File: src/rtl/cpu_ctrl_pkg.sv
`default_nettype none
// +----------------------------------------------------------------------+
// | cpu_ctrl_pkg : state encoding and mux select codes for the sequencer  |
// | Revision 1.0                                                         |
// +----------------------------------------------------------------------+
package cpu_ctrl_pkg;

  localparam int STATE_WIDTH = 3;

  typedef enum logic [STATE_WIDTH-1:0] {
    S_RESET      = 3'd0,
    S_VECTOR     = 3'd1,
    S_FETCH_ADDR = 3'd2,
    S_FETCH_MEM  = 3'd3,
    S_DECODE     = 3'd4,
    S_HALT       = 3'd5,
    S_FAULT      = 3'd6
  } state_e;

  // Select codes shared with the PC and MAR mux instances in the datapath.
  localparam int PC_SRC_SEL_HOLD   = 0;
  localparam int PC_SRC_SEL_VECTOR = 2;
  localparam int ADDR_SRC_SEL_PC   = 0;

  function automatic int max3(input int a, input int b, input int c);
    int m;
    m = (a > b) ? a : b;
    return (m > c) ? m : c;
  endfunction

endpackage
`default_nettype wire

File: src/rtl/fetch_sequencer_if.sv
`default_nettype none
// +----------------------------------------------------------------------+
// | fetch_sequencer_if : control bus between sequencer and datapath/mem   |
// | Revision 1.0                                                         |
// +----------------------------------------------------------------------+
interface fetch_sequencer_if #(
  parameter int PC_SELECT_SIZE   = 3,
  parameter int ADDR_SELECT_SIZE = 2
);
  logic                        halt_req_i;
  logic                        mem_ready_i;
  logic                        pc_rst_no;
  logic                        pc_ld_no;
  logic                        pc_inc_no;
  logic                        mar_rst_no;
  logic                        mar_ld_no;
  logic                        ir_ld_no;
  logic                        mem_rd_o;
  logic [PC_SELECT_SIZE-1:0]   pc_src_o;
  logic [ADDR_SELECT_SIZE-1:0] addr_src_o;
  logic                        halted_o;
  logic                        fault_o;
  logic [2:0]                  state_o;

  modport master (
    input  halt_req_i, mem_ready_i,
    output pc_rst_no, pc_ld_no, pc_inc_no, mar_rst_no, mar_ld_no, ir_ld_no,
           mem_rd_o, pc_src_o, addr_src_o, halted_o, fault_o, state_o
  );

  modport slave (
    output halt_req_i, mem_ready_i,
    input  pc_rst_no, pc_ld_no, pc_inc_no, mar_rst_no, mar_ld_no, ir_ld_no,
           mem_rd_o, pc_src_o, addr_src_o, halted_o, fault_o, state_o
  );
endinterface
`default_nettype wire

File: src/rtl/seq_counter.sv
`default_nettype none
// +----------------------------------------------------------------------+
// | seq_counter : synchronous clear/enable up-counter, clear has priority |
// | Revision 1.0                                                         |
// +----------------------------------------------------------------------+
module seq_counter #(
  parameter int WIDTH = 4
) (
  input  logic             clk_i,
  input  logic             clear_i,
  input  logic             en_i,
  output logic [WIDTH-1:0] count_o
);
  logic [WIDTH-1:0] count_q;
  logic [WIDTH-1:0] count_d;

  always_comb begin
    count_d = count_q;
    if (clear_i)   count_d = '0;
    else if (en_i) count_d = count_q + WIDTH'(1);
  end

  always_ff @(posedge clk_i) begin
    count_q <= count_d;
  end

  assign count_o = count_q;
endmodule
`default_nettype wire

File: src/rtl/fetch_sequencer.sv
`default_nettype none
// +----------------------------------------------------------------------+
// | fetch_sequencer : Mealy reset/vector/fetch control for PC, MAR and IR |
// | Revision 1.0                                                         |
// +----------------------------------------------------------------------+
module fetch_sequencer
  import cpu_ctrl_pkg::*;
#(
  parameter int PC_SELECT_SIZE   = 3,
  parameter int ADDR_SELECT_SIZE = 2,
  parameter int RESET_CYCLES     = 3,
  parameter int PC_SRC_VECTOR    = PC_SRC_SEL_VECTOR,
  parameter int ADDR_SRC_PC      = ADDR_SRC_SEL_PC,
  parameter int READY_TIMEOUT    = 15
) (
  input  logic              clk_i,
  input  logic              reset_i,
  fetch_sequencer_if.master bus
);
  localparam int CNT_W = $clog2(max3(RESET_CYCLES, READY_TIMEOUT, 2));

  localparam logic [CNT_W-1:0]            c_rst_last = CNT_W'(RESET_CYCLES - 1);
  localparam logic [CNT_W-1:0]            c_to_last  = CNT_W'(READY_TIMEOUT - 1);
  localparam bit                          c_to_en    = (READY_TIMEOUT != 0);
  localparam logic [PC_SELECT_SIZE-1:0]   c_pc_vec   = PC_SELECT_SIZE'(PC_SRC_VECTOR);
  localparam logic [PC_SELECT_SIZE-1:0]   c_pc_hold  = PC_SELECT_SIZE'(PC_SRC_SEL_HOLD);
  localparam logic [ADDR_SELECT_SIZE-1:0] c_addr_pc  = ADDR_SELECT_SIZE'(ADDR_SRC_PC);

  state_e           state_q;
  state_e           state_d;
  logic [CNT_W-1:0] cnt_q;
  logic             w_cnt_clr;
  logic             w_cnt_en;

  // One counter serves both the reset hold and the ready timeout; it is
  // cleared whenever the state changes so each use starts from zero.
  seq_counter #(.WIDTH(CNT_W)) u_cnt (
    .clk_i   (clk_i),
    .clear_i (w_cnt_clr),
    .en_i    (w_cnt_en),
    .count_o (cnt_q)
  );

  always_ff @(posedge clk_i) begin
    if (reset_i) state_q <= S_RESET;
    else         state_q <= state_d;
  end

  always_comb begin
    state_d  = state_q;
    w_cnt_en = 1'b0;
    case (state_q)
      S_RESET: begin
        if (cnt_q == c_rst_last) state_d  = S_VECTOR;
        else                     w_cnt_en = 1'b1;
      end
      S_VECTOR:     state_d = S_FETCH_ADDR;
      S_FETCH_ADDR: state_d = S_FETCH_MEM;
      S_FETCH_MEM: begin
        if (bus.mem_ready_i)                      state_d  = S_DECODE;
        else if (c_to_en && (cnt_q == c_to_last)) state_d  = S_FAULT;
        else                                      w_cnt_en = 1'b1;
      end
      S_DECODE:     state_d = bus.halt_req_i ? S_HALT : S_FETCH_ADDR;
      S_HALT:       state_d = S_HALT;
      S_FAULT:      state_d = S_FAULT;
      default:      state_d = S_RESET;
    endcase
    w_cnt_clr = reset_i || (state_d != state_q);
  end

  always_comb begin
    bus.pc_rst_no  = 1'b1;
    bus.pc_ld_no   = 1'b1;
    bus.pc_inc_no  = 1'b1;
    bus.mar_rst_no = 1'b1;
    bus.mar_ld_no  = 1'b1;
    bus.ir_ld_no   = 1'b1;
    bus.mem_rd_o   = 1'b0;
    bus.pc_src_o   = c_pc_hold;
    bus.addr_src_o = '0;
    bus.halted_o   = 1'b0;
    bus.fault_o    = 1'b0;
    case (state_q)
      S_RESET: begin
        bus.pc_rst_no  = 1'b0;
        bus.mar_rst_no = 1'b0;
      end
      S_VECTOR: begin
        bus.pc_src_o = c_pc_vec;
        bus.pc_ld_no = 1'b0;
      end
      S_FETCH_ADDR: begin
        bus.addr_src_o = c_addr_pc;
        bus.mar_ld_no  = 1'b0;
      end
      S_FETCH_MEM: begin
        bus.mem_rd_o = 1'b1;
        if (bus.mem_ready_i) begin
          bus.ir_ld_no  = 1'b0;
          bus.pc_inc_no = 1'b0;
        end
      end
      S_HALT:  bus.halted_o = 1'b1;
      S_FAULT: bus.fault_o  = 1'b1;
      default: ;
    endcase
  end

  assign bus.state_o = state_q;
endmodule
`default_nettype wire

File: src/flat_wrapper.sv
// flat-port wrapper written by rule: the top's interface ports become plain ports
module fetch_sequencer_flat import cpu_ctrl_pkg::*;
#(
  parameter int PC_SELECT_SIZE   = 3,
  parameter int ADDR_SELECT_SIZE = 2,
  parameter int RESET_CYCLES     = 3,
  parameter int PC_SRC_VECTOR    = PC_SRC_SEL_VECTOR,
  parameter int ADDR_SRC_PC      = ADDR_SRC_SEL_PC,
  parameter int READY_TIMEOUT    = 15
)
  (clk_i, reset_i, bus_halt_req_i, bus_mem_ready_i, bus_pc_rst_no, bus_pc_ld_no, bus_pc_inc_no, bus_mar_rst_no, bus_mar_ld_no, bus_ir_ld_no, bus_mem_rd_o, bus_pc_src_o, bus_addr_src_o, bus_halted_o, bus_fault_o, bus_state_o);
  fetch_sequencer_if #(.PC_SELECT_SIZE(PC_SELECT_SIZE), .ADDR_SELECT_SIZE(ADDR_SELECT_SIZE)) bus_i ();
  input  logic clk_i;
  input  logic reset_i;
  input wire logic [$bits(bus_i.halt_req_i)-1:0] bus_halt_req_i;
  input wire logic [$bits(bus_i.mem_ready_i)-1:0] bus_mem_ready_i;
  output wire logic [$bits(bus_i.pc_rst_no)-1:0] bus_pc_rst_no;
  output wire logic [$bits(bus_i.pc_ld_no)-1:0] bus_pc_ld_no;
  output wire logic [$bits(bus_i.pc_inc_no)-1:0] bus_pc_inc_no;
  output wire logic [$bits(bus_i.mar_rst_no)-1:0] bus_mar_rst_no;
  output wire logic [$bits(bus_i.mar_ld_no)-1:0] bus_mar_ld_no;
  output wire logic [$bits(bus_i.ir_ld_no)-1:0] bus_ir_ld_no;
  output wire logic [$bits(bus_i.mem_rd_o)-1:0] bus_mem_rd_o;
  output wire logic [$bits(bus_i.pc_src_o)-1:0] bus_pc_src_o;
  output wire logic [$bits(bus_i.addr_src_o)-1:0] bus_addr_src_o;
  output wire logic [$bits(bus_i.halted_o)-1:0] bus_halted_o;
  output wire logic [$bits(bus_i.fault_o)-1:0] bus_fault_o;
  output wire logic [$bits(bus_i.state_o)-1:0] bus_state_o;
  assign bus_i.halt_req_i = bus_halt_req_i;
  assign bus_i.mem_ready_i = bus_mem_ready_i;
  assign bus_pc_rst_no = bus_i.pc_rst_no;
  assign bus_pc_ld_no = bus_i.pc_ld_no;
  assign bus_pc_inc_no = bus_i.pc_inc_no;
  assign bus_mar_rst_no = bus_i.mar_rst_no;
  assign bus_mar_ld_no = bus_i.mar_ld_no;
  assign bus_ir_ld_no = bus_i.ir_ld_no;
  assign bus_mem_rd_o = bus_i.mem_rd_o;
  assign bus_pc_src_o = bus_i.pc_src_o;
  assign bus_addr_src_o = bus_i.addr_src_o;
  assign bus_halted_o = bus_i.halted_o;
  assign bus_fault_o = bus_i.fault_o;
  assign bus_state_o = bus_i.state_o;
  fetch_sequencer #(.PC_SELECT_SIZE(PC_SELECT_SIZE), .ADDR_SELECT_SIZE(ADDR_SELECT_SIZE), .RESET_CYCLES(RESET_CYCLES), .PC_SRC_VECTOR(PC_SRC_VECTOR), .ADDR_SRC_PC(ADDR_SRC_PC), .READY_TIMEOUT(READY_TIMEOUT)) u_core (.clk_i(clk_i), .reset_i(reset_i), .bus(bus_i));
endmodule
File: config.mk
export PLATFORM = asap7
export DESIGN_NAME = fetch_sequencer_flat
export DESIGN_NICKNAME = d
export VERILOG_FILES = /design/src/rtl/cpu_ctrl_pkg.sv /design/src/rtl/fetch_sequencer_if.sv /design/src/rtl/seq_counter.sv /design/src/rtl/fetch_sequencer.sv /design/src/flat_wrapper.sv
export SDC_FILE = /design/constraint.sdc
export NUM_CORES = 1
export LEC_CHECK = 0
export ABC_AREA = 1
export BUFFER_PORTS_ARGS = -buffer_cell BUFx2_ASAP7_75t_R
export CORE_AREA = 1 1 5.3 5.5
export CORNER = TC
export CTS_BUF_LIST = BUFx4_ASAP7_75t_R BUFx8_ASAP7_75t_R
export DETAILED_ROUTE_END_ITERATION = 12
export DIE_AREA = 0 0 6.3 6.5
export MAX_ROUTING_LAYER = M5
export PLACE_DENSITY = 0.86
export SLEW_MARGIN = 25
export SYNTH_ARGS = -nofsm -noshare
export SYNTH_HDL_FRONTEND = slang
export SYNTH_SLANG_ARGS = --single-unit
File: constraint.sdc
# times in ps, capacitances in fF
create_clock -name clk_i -period 750 [get_ports clk_i]
set_clock_uncertainty 15 [all_clocks]
set_input_delay 75 -clock clk_i [delete_from_list [all_inputs] [get_ports clk_i]]
set_output_delay 75 -clock clk_i [all_outputs]
set_load 5 [all_outputs]
Word-level counts from Yosys, hierarchy flattened
Cells that the tools add are included.
{"block": "op_classes", "n_addsub": 1, "reduce_logical": 2, "muxes": 18, "n_eq_ne": 9}
{"op": "case mux 3 bit (7 select lines)", "count": 1}
{"op": "two-way mux 3 bit", "count": 4}
{"op": "two-way mux 1 bit", "count": 11}
{"op": "equality test 3 bit (second input constant)", "count": 3}
{"op": "equality test 3 x 2 -> 1 bit (second input constant)", "count": 2}
{"op": "adder 4 x 1 -> 4 bit (second input constant)", "count": 1}
{"op": "equality test 4 x 2 -> 1 bit (second input constant)", "count": 1}
{"op": "equality test 4 bit (second input constant)", "count": 1}
{"op": "equality test 3 x 1 -> 1 bit (second input constant)", "count": 1}
{"op": "logical NOT 3 bit", "count": 1}
{"op": "inequality test 3 bit", "count": 1}
{"op": "two-way mux 2 bit", "count": 1}
{"op": "case mux 1 bit (2 select lines)", "count": 1}
{"op": "logical OR 1 bit", "count": 1}
{"block": "word_totals", "elab_cells": 32, "inputBits": 4, "ff_bits": 7}

Longest topological paths before layout
Gate-level depths: netlist of run 1.
{"block": "logic_depth", "ltp_word": 6, "mapped_depth": 9}

Cells and area by module
From an unflattened synthesis of run 1, not the netlist that was laid out.
{"block": "hier_totals", "hier_cells": 83, "area_unflattened_um2": 10.002}
{"module": "fetch_sequencer", "n_inst": 1, "area_per_inst_um2": 6.619, "cells_per_inst": 58}
{"module": "seq_counter", "n_inst": 1, "area_per_inst_um2": 3.383, "cells_per_inst": 25}

Least setup slack after synthesis of run 1
No wires, ideal clock.
{"block": "synth_timing", "kind": "register -> output", "startpoint": "register u_core.state_q[0] (netlist: u_core.bus.state_o[0])", "endpoint": "output bus_pc_inc_no", "slack_ps": 437.9, "stages_incl_launch_ff": 7, "arrival_ps": 222.1, "required_ps": 660.0, "path_cell_list": "DFFHQNx1 BUFx12f NOR2x2 NAND2x2 INVx1 NAND2x1 BUFx2"}
{"block": "synth_between", "elab_chain_cells": 2}
{"item": "start: declaration", "line": "fetch_sequencer.sv:29", "rtl": "state_e state_q;"}
{"item": "start signal: assignment", "line": "fetch_sequencer.sv:46", "rtl": "else state_q <= state_d;"}
{"item": "equality test 3 x 2 -> 1 bit"}
{"item": "two-way mux 1 bit"}
{"item": "end: declaration", "line": "flat_wrapper.sv:19", "rtl": "output wire logic [$bits(bus_i.pc_inc_no)-1:0] bus_pc_inc_no;"}
No other way between the ends.

Worst setup path after layout of run 1
{"block": "layout_timing", "startpoint": "register u_core.state_q[0] (netlist: u_core.bus.state_o[0])", "endpoint": "output bus_ir_ld_no"}
{"block": "layout_between", "elab_chain_cells": 2}
{"item": "equality test 3 x 2 -> 1 bit", "line": "fetch_sequencer.sv:84", "rtl": "case (state_q)"}
{"item": "two-way mux 1 bit", "line": "fetch_sequencer.sv:84"}
{"item": "end: declaration", "line": "flat_wrapper.sv:22", "rtl": "output wire logic [$bits(bus_i.ir_ld_no)-1:0] bus_ir_ld_no;"}
No other way between the ends.

==> results summary, run 1 <==
The worst register-to-register path has a setup slack of 441 ps. The run finished with clean final reports. The reported max-cap violation count is 0.

The wire length of the first global-routing pass came out at 281 um. After detailed routing, the wire length on M2 is 61 um. The CTS tree is built. The number of DRC violations after detailed routing came out at 0.

IR analysis of the VDD net gives a maximum drop of 2.41 mV. The final-report max-slew violation count is 0. In this run the critical register-to-register path is launched from u_core.bus.state_o[0]. The cell count after synthesis came out at 86. The M4 routed wirelength came out at 13 um. The routed wirelength normalized by instance count came out at 1.20 um.

The total wirelength of the detailed-routed design is 159 um. The class of the most critical hold timing path is input pin to flip-flop. The synthesized design spends more area on one cell type than any other, namely DFFHQNx1_ASAP7_75t_R. The share of flip-flops with an asynchronous set or reset came out at 0%. Along the worst path, the maximum fanout reaches 9. In the post-synthesis netlist, the cell with the most instances is INVx1_ASAP7_75t_R. The sequential element share of the synthesized area came out at 19.8%. Measured against its own limit, the worst slew margin works out to 58.0%. For this run, the number of Yosys warnings is 1. The number of setup violations in the final report is 0. Relative to the synthesized area, the layout overhead comes to 15.6%. The number of buffers inserted to repair setup after CTS came out at 0.

The overall routing resource usage is 7.20%. STA puts the critical path data required time at 660 ps. The number of iterations in the first detailed-routing pass is 2.

The mapped netlist covers 10.3 um2. The worst setup path startpoint is u_core.bus.state_o[0]. The source-to-sink clock delay at the later pin of the worst-skew pair came out at 47 ps. The class of the most critical setup path is flip-flop to primary output. The share of final-layout standard cells stronger than drive strength 1 came out at 43.0%. The number of synthesized register bits came out at 7.

By count the netlist is led by INVx1_ASAP7_75t_R, NAND2x1_ASAP7_75t_R, NOR2x1_ASAP7_75t_R. The number of global-route vias before repair came out at 672. In this run the critical register-to-register path is captured at u_core.u_cnt.count_o[2]. CTS built an H-tree with a depth of 1. The region available for standard cell placement spans 18.4 um2. STA classifies the critical path endpoint as a primary output. The sum of internal, switching and leakage power is 90.2 uW.

The total half-perimeter wirelength after legalization and detailed placement came out at 143 um. After layout, the worst path uses 49.3% of the clock period. The buffer depth of the longest clock path is 2. The area fraction of the dominant cell type after synthesis is 19.8%.

The peak clock frequency supported by timing came out at 2710 MHz. Buffers placed on the I/O ports in this run total 16. The number of hold buffers added after CTS is 0. The total via count in the routed design came out at 646. The end-of-flow core utilization came out at 64.6%. The worst setup path is launched from a flip-flop.

The number of cells on the worst reg-to-reg path is 8. Clock-pin slew was measured on the worst setup and hold paths at 14 ps. The width of the chip came out at 6.30 um.

The pin slew with the least headroom to its limit is 135 ps. The effective utilization at floorplan is 55.9%. The leakage dissipation came out at 0.0112 uW. After synthesis, the cell types taking the most area are DFFHQNx1_ASAP7_75t_R, NAND2x1_ASAP7_75t_R, NAND2x2_ASAP7_75t_R. In this run the vertical extent of the chip is 6.50 um.

The violation count after the first detailed-route iteration is 12. The minimum clock period after layout is 370 ps. For the worst setup path, the data arrival time is 280 ps. The number of gates resized after CTS was 0. Buffers inserted during clock tree synthesis total 3. The number of clock sinks came out at 7. The cell sitting at the root of the clock tree is a BUFx4_ASAP7_75t_R.

Once detail routing completed, the nets flagged for antenna violations numbered 0. The number of nets at the end of the flow is 105. The number of placement rows is 16.

The total I/O pin count is 21. The synthesized area per cell came out at 0.120 um2. The dominant register cell in the synthesized netlist is DFFHQNx1_ASAP7_75t_R. In the routed layout, each cell is associated on average with a via count of 4.89.

Setup repair after global routing left no endpoint under its margin. The sum of negative setup slack came out at 0 ps. The weighted congestion reported at the end of routability-driven placement is 0.505.

The area of the die came out at 41.0 um2. The maximum number of pins on one net before global-route repair came out at 10. The M3 wire length came out at 73 um. The cell area power density came out at 7580 nW/um2. The hold violation total from the final report came to 0.

The number of unique standard cell types used by synthesis came out at 25. The sum of overflow across all layers after global routing came out at 0. 0 antenna diodes ended up in the layout. Following the worst setup path forward leads to its endpoint at bus_ir_ld_no.
## cells in the final DEF, fill, tap and decap left out, types with 2 or more instances in the layout
cell	n
BUFx2_ASAP7_75t_R	16
DFFHQNx1_ASAP7_75t_R	7
OR3x1_ASAP7_75t_R	3
NAND2x1_ASAP7_75t_R	10
NAND2x2_ASAP7_75t_R	6
INVx1_ASAP7_75t_R	11
TIELOx1_ASAP7_75t_R	4
INVx2_ASAP7_75t_R	3
NOR2x1_ASAP7_75t_R	10
BUFx4_ASAP7_75t_R	3
OA21x2_ASAP7_75t_R	4
NOR3x1_ASAP7_75t_R	3
AO21x1_ASAP7_75t_R	3
NAND3x2_ASAP7_75t_R	2
AOI21x1_ASAP7_75t_R	3
AND2x2_ASAP7_75t_R	2
NOR2x2_ASAP7_75t_R	3
## stage by stage
stage / hold slack [ps] / cells / setup WS, ps / cell area, um2
finish: 45.7 / 132 / 380 / 11.9
detailed placement: 69.3 / 128 / 432 / 11.5
CTS: 45.3 / 132 / 379 / 11.9
global route: 46.3 / 132 / 373 / 11.9
global placement: 67.0 / 128 / 438 / 11.5
floorplan: 64.3 / 89 / 438 / 10.4
## sequential cells by signal (all words and copies together), names as in the netlist
signal                cells
u_core.bus.state_o        3
u_core.u_cnt.count_o      4
## cell families after synthesis
group / Yosys count / share of synthesized area (%)
compound gates: 12 / 12.2
flops: 7 / 19.8
other cells: 1 / 0.425
buf+inv: 23 / 16.9
xor+xnor: 3 / 4.82
simple gates: 40 / 45.9
## power by group
group          switching [uW]  leakage, uW  internal, uW
Clock                    4.57     0.000409          7.46
Combinational            33.0      0.00929          21.5
Sequential               7.22      0.00155          16.5
## critical path: stages, from the launching register on
cell and delay, ps:
DFFHQNx1_ASAP7_75t_R 107, NOR2x2_ASAP7_75t_R 33, NAND2x2_ASAP7_75t_R 24, INVx1_ASAP7_75t_R 20, NAND2x1_ASAP7_75t_R 16, BUFx2_ASAP7_75t_R 30
## per-layer routing
metal  global-route usage (%)  share of wire [%]  vias up
M3                       9.56                 46       37
M6                          -                  0        0
M7                          -                  0        -
M4                       2.80                8.2       14
M5                       3.59                6.3        0
M2                       11.5                 38      319
M1                          -                  -      276
## worst min-delay path by stage
stage | from | end | slack, ps | cells past startpoint
after floorplan | u_core.u_cnt.count_o[0] | u_core.u_cnt.count_o[0] | 64 | 2
after global placement | u_core.u_cnt.count_o[0] | u_core.u_cnt.count_o[0] | 67 | 2
after detailed placement | u_core.u_cnt.count_o[0] | u_core.u_cnt.count_o[0] | 69 | 2
after CTS | reset_i | u_core.bus.state_o[0] | 45 | 3
after global routing | reset_i | u_core.bus.state_o[0] | 46 | 3
final | reset_i | u_core.bus.state_o[0] | 46 | 3
## layout make-up
| cell class | count | area, um2 |
|---|---|---|
| Sequential cell | 7 | 2.04 |
| Fill cell | 109 | 6.53 |
| Timing Repair Buffer | 16 | 1.17 |
| Inverter | 14 | 0.744 |
| Multi-Input combinational cell | 55 | 6.47 |
| Tap cell | 32 | 0.933 |
| Tie cell | 4 | 0.175 |
| Clock buffer | 3 | 0.306 |
| Clock inverter | 1 | 0.0583 |
Power figures use the tool's default switching activity.
==> inputs of run 2 (changes only) <==
Settings changed: CORE_AREA 1 1 5.3 5.5 to 1 1 5.5 5.7, DIE_AREA 0 0 6.3 6.5 to 0 0 6.5 6.7, PLACE_DENSITY 0.86 to 0.79.
Clock period 750 ps to 370 ps, I/O delays scaled along.
==> run 2 against run 1 <==
  * Sequential power rose by 86%
  * Critical endpoint is now bus_pc_inc_no
  * Cell count grew 3.0%
  * Final area up 2.3%
  * Register-to-register slack worse by 360 ps
  * Power increased by 110%
  * Via count up 3.3%
  * Critical path depth did not move
  * Die area up 6.3%
==> results summary, run 2 (synthesized netlist as in run 1, its figures left out) <==
The clock tree root driver cell is BUFx4_ASAP7_75t_R. The maximum number of pins on one net before global-route repair came out at 9. Internal power comes to 97.9 uW.

The wire length of the first global-routing pass came out at 273 um. For this configuration, the core starts out at a cell density of 50.6%. The run finished with clean final reports. The routed layout has 667 vias. The highest fanout seen on the critical path is 8. The pin slew with the least headroom to its limit came out at 129 ps.

The first routing iteration left 10 violations. The worst setup path is captured at a primary output. The area of the die is 43.6 um2.

The arrival time at the worst endpoint is 260 ps. The M3 wire length came out at 75 um. Walking the worst path, the cells encountered are NOR2x2 -> NAND2x2 -> INVx1 -> NAND2x1 -> BUFx2.

The floorplan step set the die width to 6.50 um. The total half-perimeter wirelength after legalization and detailed placement is 138 um. The worst setup path is of the flip-flop to primary output kind. The smallest clock period supported by the final layout is computed as 312 ps.

The highest metal layer carrying signal wires in the routed design is M5. The buffer depth of the longest clock path came out at 2. The floorplan core area came out at 20.3 um2. The sum of overflow across all layers after global routing came out at 0. The worst hold path terminates at u_core.bus.state_o[0].

The total CTS buffers is 3. For this design the ratio of total power to cell area is 15500 nW/um2. Routability-driven placement finished with a final weighted congestion of 0.517. STA classifies the critical path startpoint as a flip-flop. Before antenna repair, the detailed router went through 3 iterations. The setup check on the worst reg-to-reg path leaves a slack of 81 ps.

The peak clock frequency supported by timing came out at 3200 MHz. The number of antenna diodes in the final layout is 0. The maximum VDD drop is 4.41 mV. Dividing the detail-routed via count by the number of cells gives 4.90. Setup repair after global routing left no endpoint under its margin.

The worst hold path belongs to the class input pin to flip-flop. Across all setup checks in the final design, the least slack found is 57.6 ps. After clock tree synthesis, the flow added hold-fix buffers numbering 0. The end-of-flow core utilization is 59.9%. The share of total power dissipated in the clock network is 14.7%. The hold violation total from the final report came out at 0. The M4 routed wirelength came out at 11 um. The reported net switching power is 90.6 uW.

Leaving out fill and tap cells, the most frequent cells in the layout are BUFx2_ASAP7_75t_R, INVx1_ASAP7_75t_R, NOR2x1_ASAP7_75t_R, NAND2x1_ASAP7_75t_R, DFFHQNx1_ASAP7_75t_R. The number of buffer and inverter stages on the critical path came out at 2. Broken down by cell family, the worst path's largest delay share belongs to flip-flops. The portion of total power attributed to combinational logic came out at 61.9%. Dividing the detail-routed wire length by the instance count gives 1.17 um. The leakage dissipation is 0.0117 uW. At the worst endpoint, the required time is 318 ps.

The final layout contains routed wiring with a total length of 159 um. The path depth of the worst reg2reg path came out at 7. The number of standard cells in the layout, taps in and fillers out came out at 136. Global routing used 6.64% of the available tracks across all layers. The CTS tree is built. In this run the number of H-tree levels came out at 1.

The number of filler cells placed in the layout is 116. CTS saw 7 sinks. The number of buffers inserted to repair setup after CTS came out at 0. The worst register-to-register path begins at u_core.bus.state_o[0]. The register with the most flip-flops in the layout has 4 of them.

The worst hold path begins at reset_i. Clock-pin slew was measured on the worst setup and hold paths at 13 ps. The switching portion of total power came out at 48.1%.

The number of I/O port buffers is 16. On the worst path, the slowest cell contributes a delay of 95 ps. In this run the count of I/O pins placed on the die edge is 21. The slowest library cell on the worst path is DFFHQNx1_ASAP7_75t_R. The vertical die dimension is 6.70 um.

The library cell used most frequently in the layout, excluding fill and tap cells, is BUFx2_ASAP7_75t_R. The reported max-cap violation count came out at 0. Sequential cells account for 23.4% of the total power. The share of final-layout standard cells stronger than drive strength 1 is 44.1%.

The post-cts gate resize count is 0. The number of global-route vias before repair is 682. The number of nets at the end of the flow came out at 107. Headroom to the max-slew limit came out at 59.7%. The number of routed nets with antenna violations is 0. For this block, wires on M2 add up to 61 um.

The worst path uses 84.4% of the clock period. Compared with the post-synthesis result, the final layout area differs by 18.3%. The number of setup violations in the final report came out at 0. The post-placement cell count is 132. Row generation in the floorplan step produced 17 rows. For the worst-skew pair, the clock arrives at the later sink with an insertion delay of 46 ps. The final-report max-slew violation count came to 0.

The worst hold path passes through 3 cells. The worst reg2reg path endpoint is u_core.u_cnt.count_o[2]. Before CTS, the worst setup slack after placement is 75.8 ps.

Setup total negative slack on the finished layout was measured at 0 ps. For this run, design rule violations remaining after detail routing come to 0.
==> run 2: changes by cell type in the layout (fill, tap and decap cells not counted), sizes merged <==
cell / change
BUF: +3
INV: -1
==> run 2: through the flow <==
step / hold slack [ps] / power, uW / instance area, um2
floorplan: 38.6 / 153 / 10.4
global placement: 57.1 / 161 / 11.8
detailed placement: 57.3 / 162 / 11.8
CTS: 7.35 / 190 / 12.2
global route: 9.99 / 195 / 12.2
finish: 7.37 / 189 / 12.2
==> run 2: power by group through the flow <==
stage	Sequential [uW]	Clock [uW]	Combinational, uW
2_1_floorplan	38.6	0	114
3_3_place_gp	44.7	0	116
3_5_place_dp	44.6	0	117
4_1_cts	44.1	28.2	117
5_1_grt	44.7	29.0	121
6_report	44.2	27.7	117
==> run 2: per-layer routing <==
metal | global-route usage [%] | vias to the layer above
M1 | - | 279
M2 | 10.4 | 331
M3 | 9.43 | 39
M4 | 2.82 | 18
M5 | 2.46 | 0
M6 | - | 0
M7 | - | -
==> run 2: worst min-delay path, stage by stage <==
cell,delay (ps)
BUFx2_ASAP7_75t_R,13
INVx1_ASAP7_75t_R,12
OA21x2_ASAP7_75t_R,19
==> run 2: final cells by class <==
type	instances	area, um2	area share [%]
inverters	14	0.744	6.11
clock buffers	4	0.408	3.35
repair buffers	18	1.34	11.0
well taps	34	0.991	8.14
multi-input cells	55	6.47	53.2
flip-flops and latches	7	2.04	16.8
tie cells	4	0.175	1.44
==> run 2: worst max path at each step <==
| stage | endpoint | cells after the start | start | slack (ps) |
|---|---|---|---|---|
| after floorplan | bus_pc_inc_no | 6 | u_core.bus.state_o[0] | 96 |
| after global placement | u_core.u_cnt.count_o[1] | 8 | u_core.bus.state_o[2] | 81 |
| after detailed placement | u_core.u_cnt.count_o[0] | 8 | u_core.bus.state_o[2] | 76 |
| after CTS | bus_pc_inc_no | 5 | u_core.bus.state_o[0] | 57 |
| after global routing | bus_halted_o | 4 | u_core.bus.state_o[2] | 49 |
| final | bus_pc_inc_no | 5 | u_core.bus.state_o[0] | 58 |
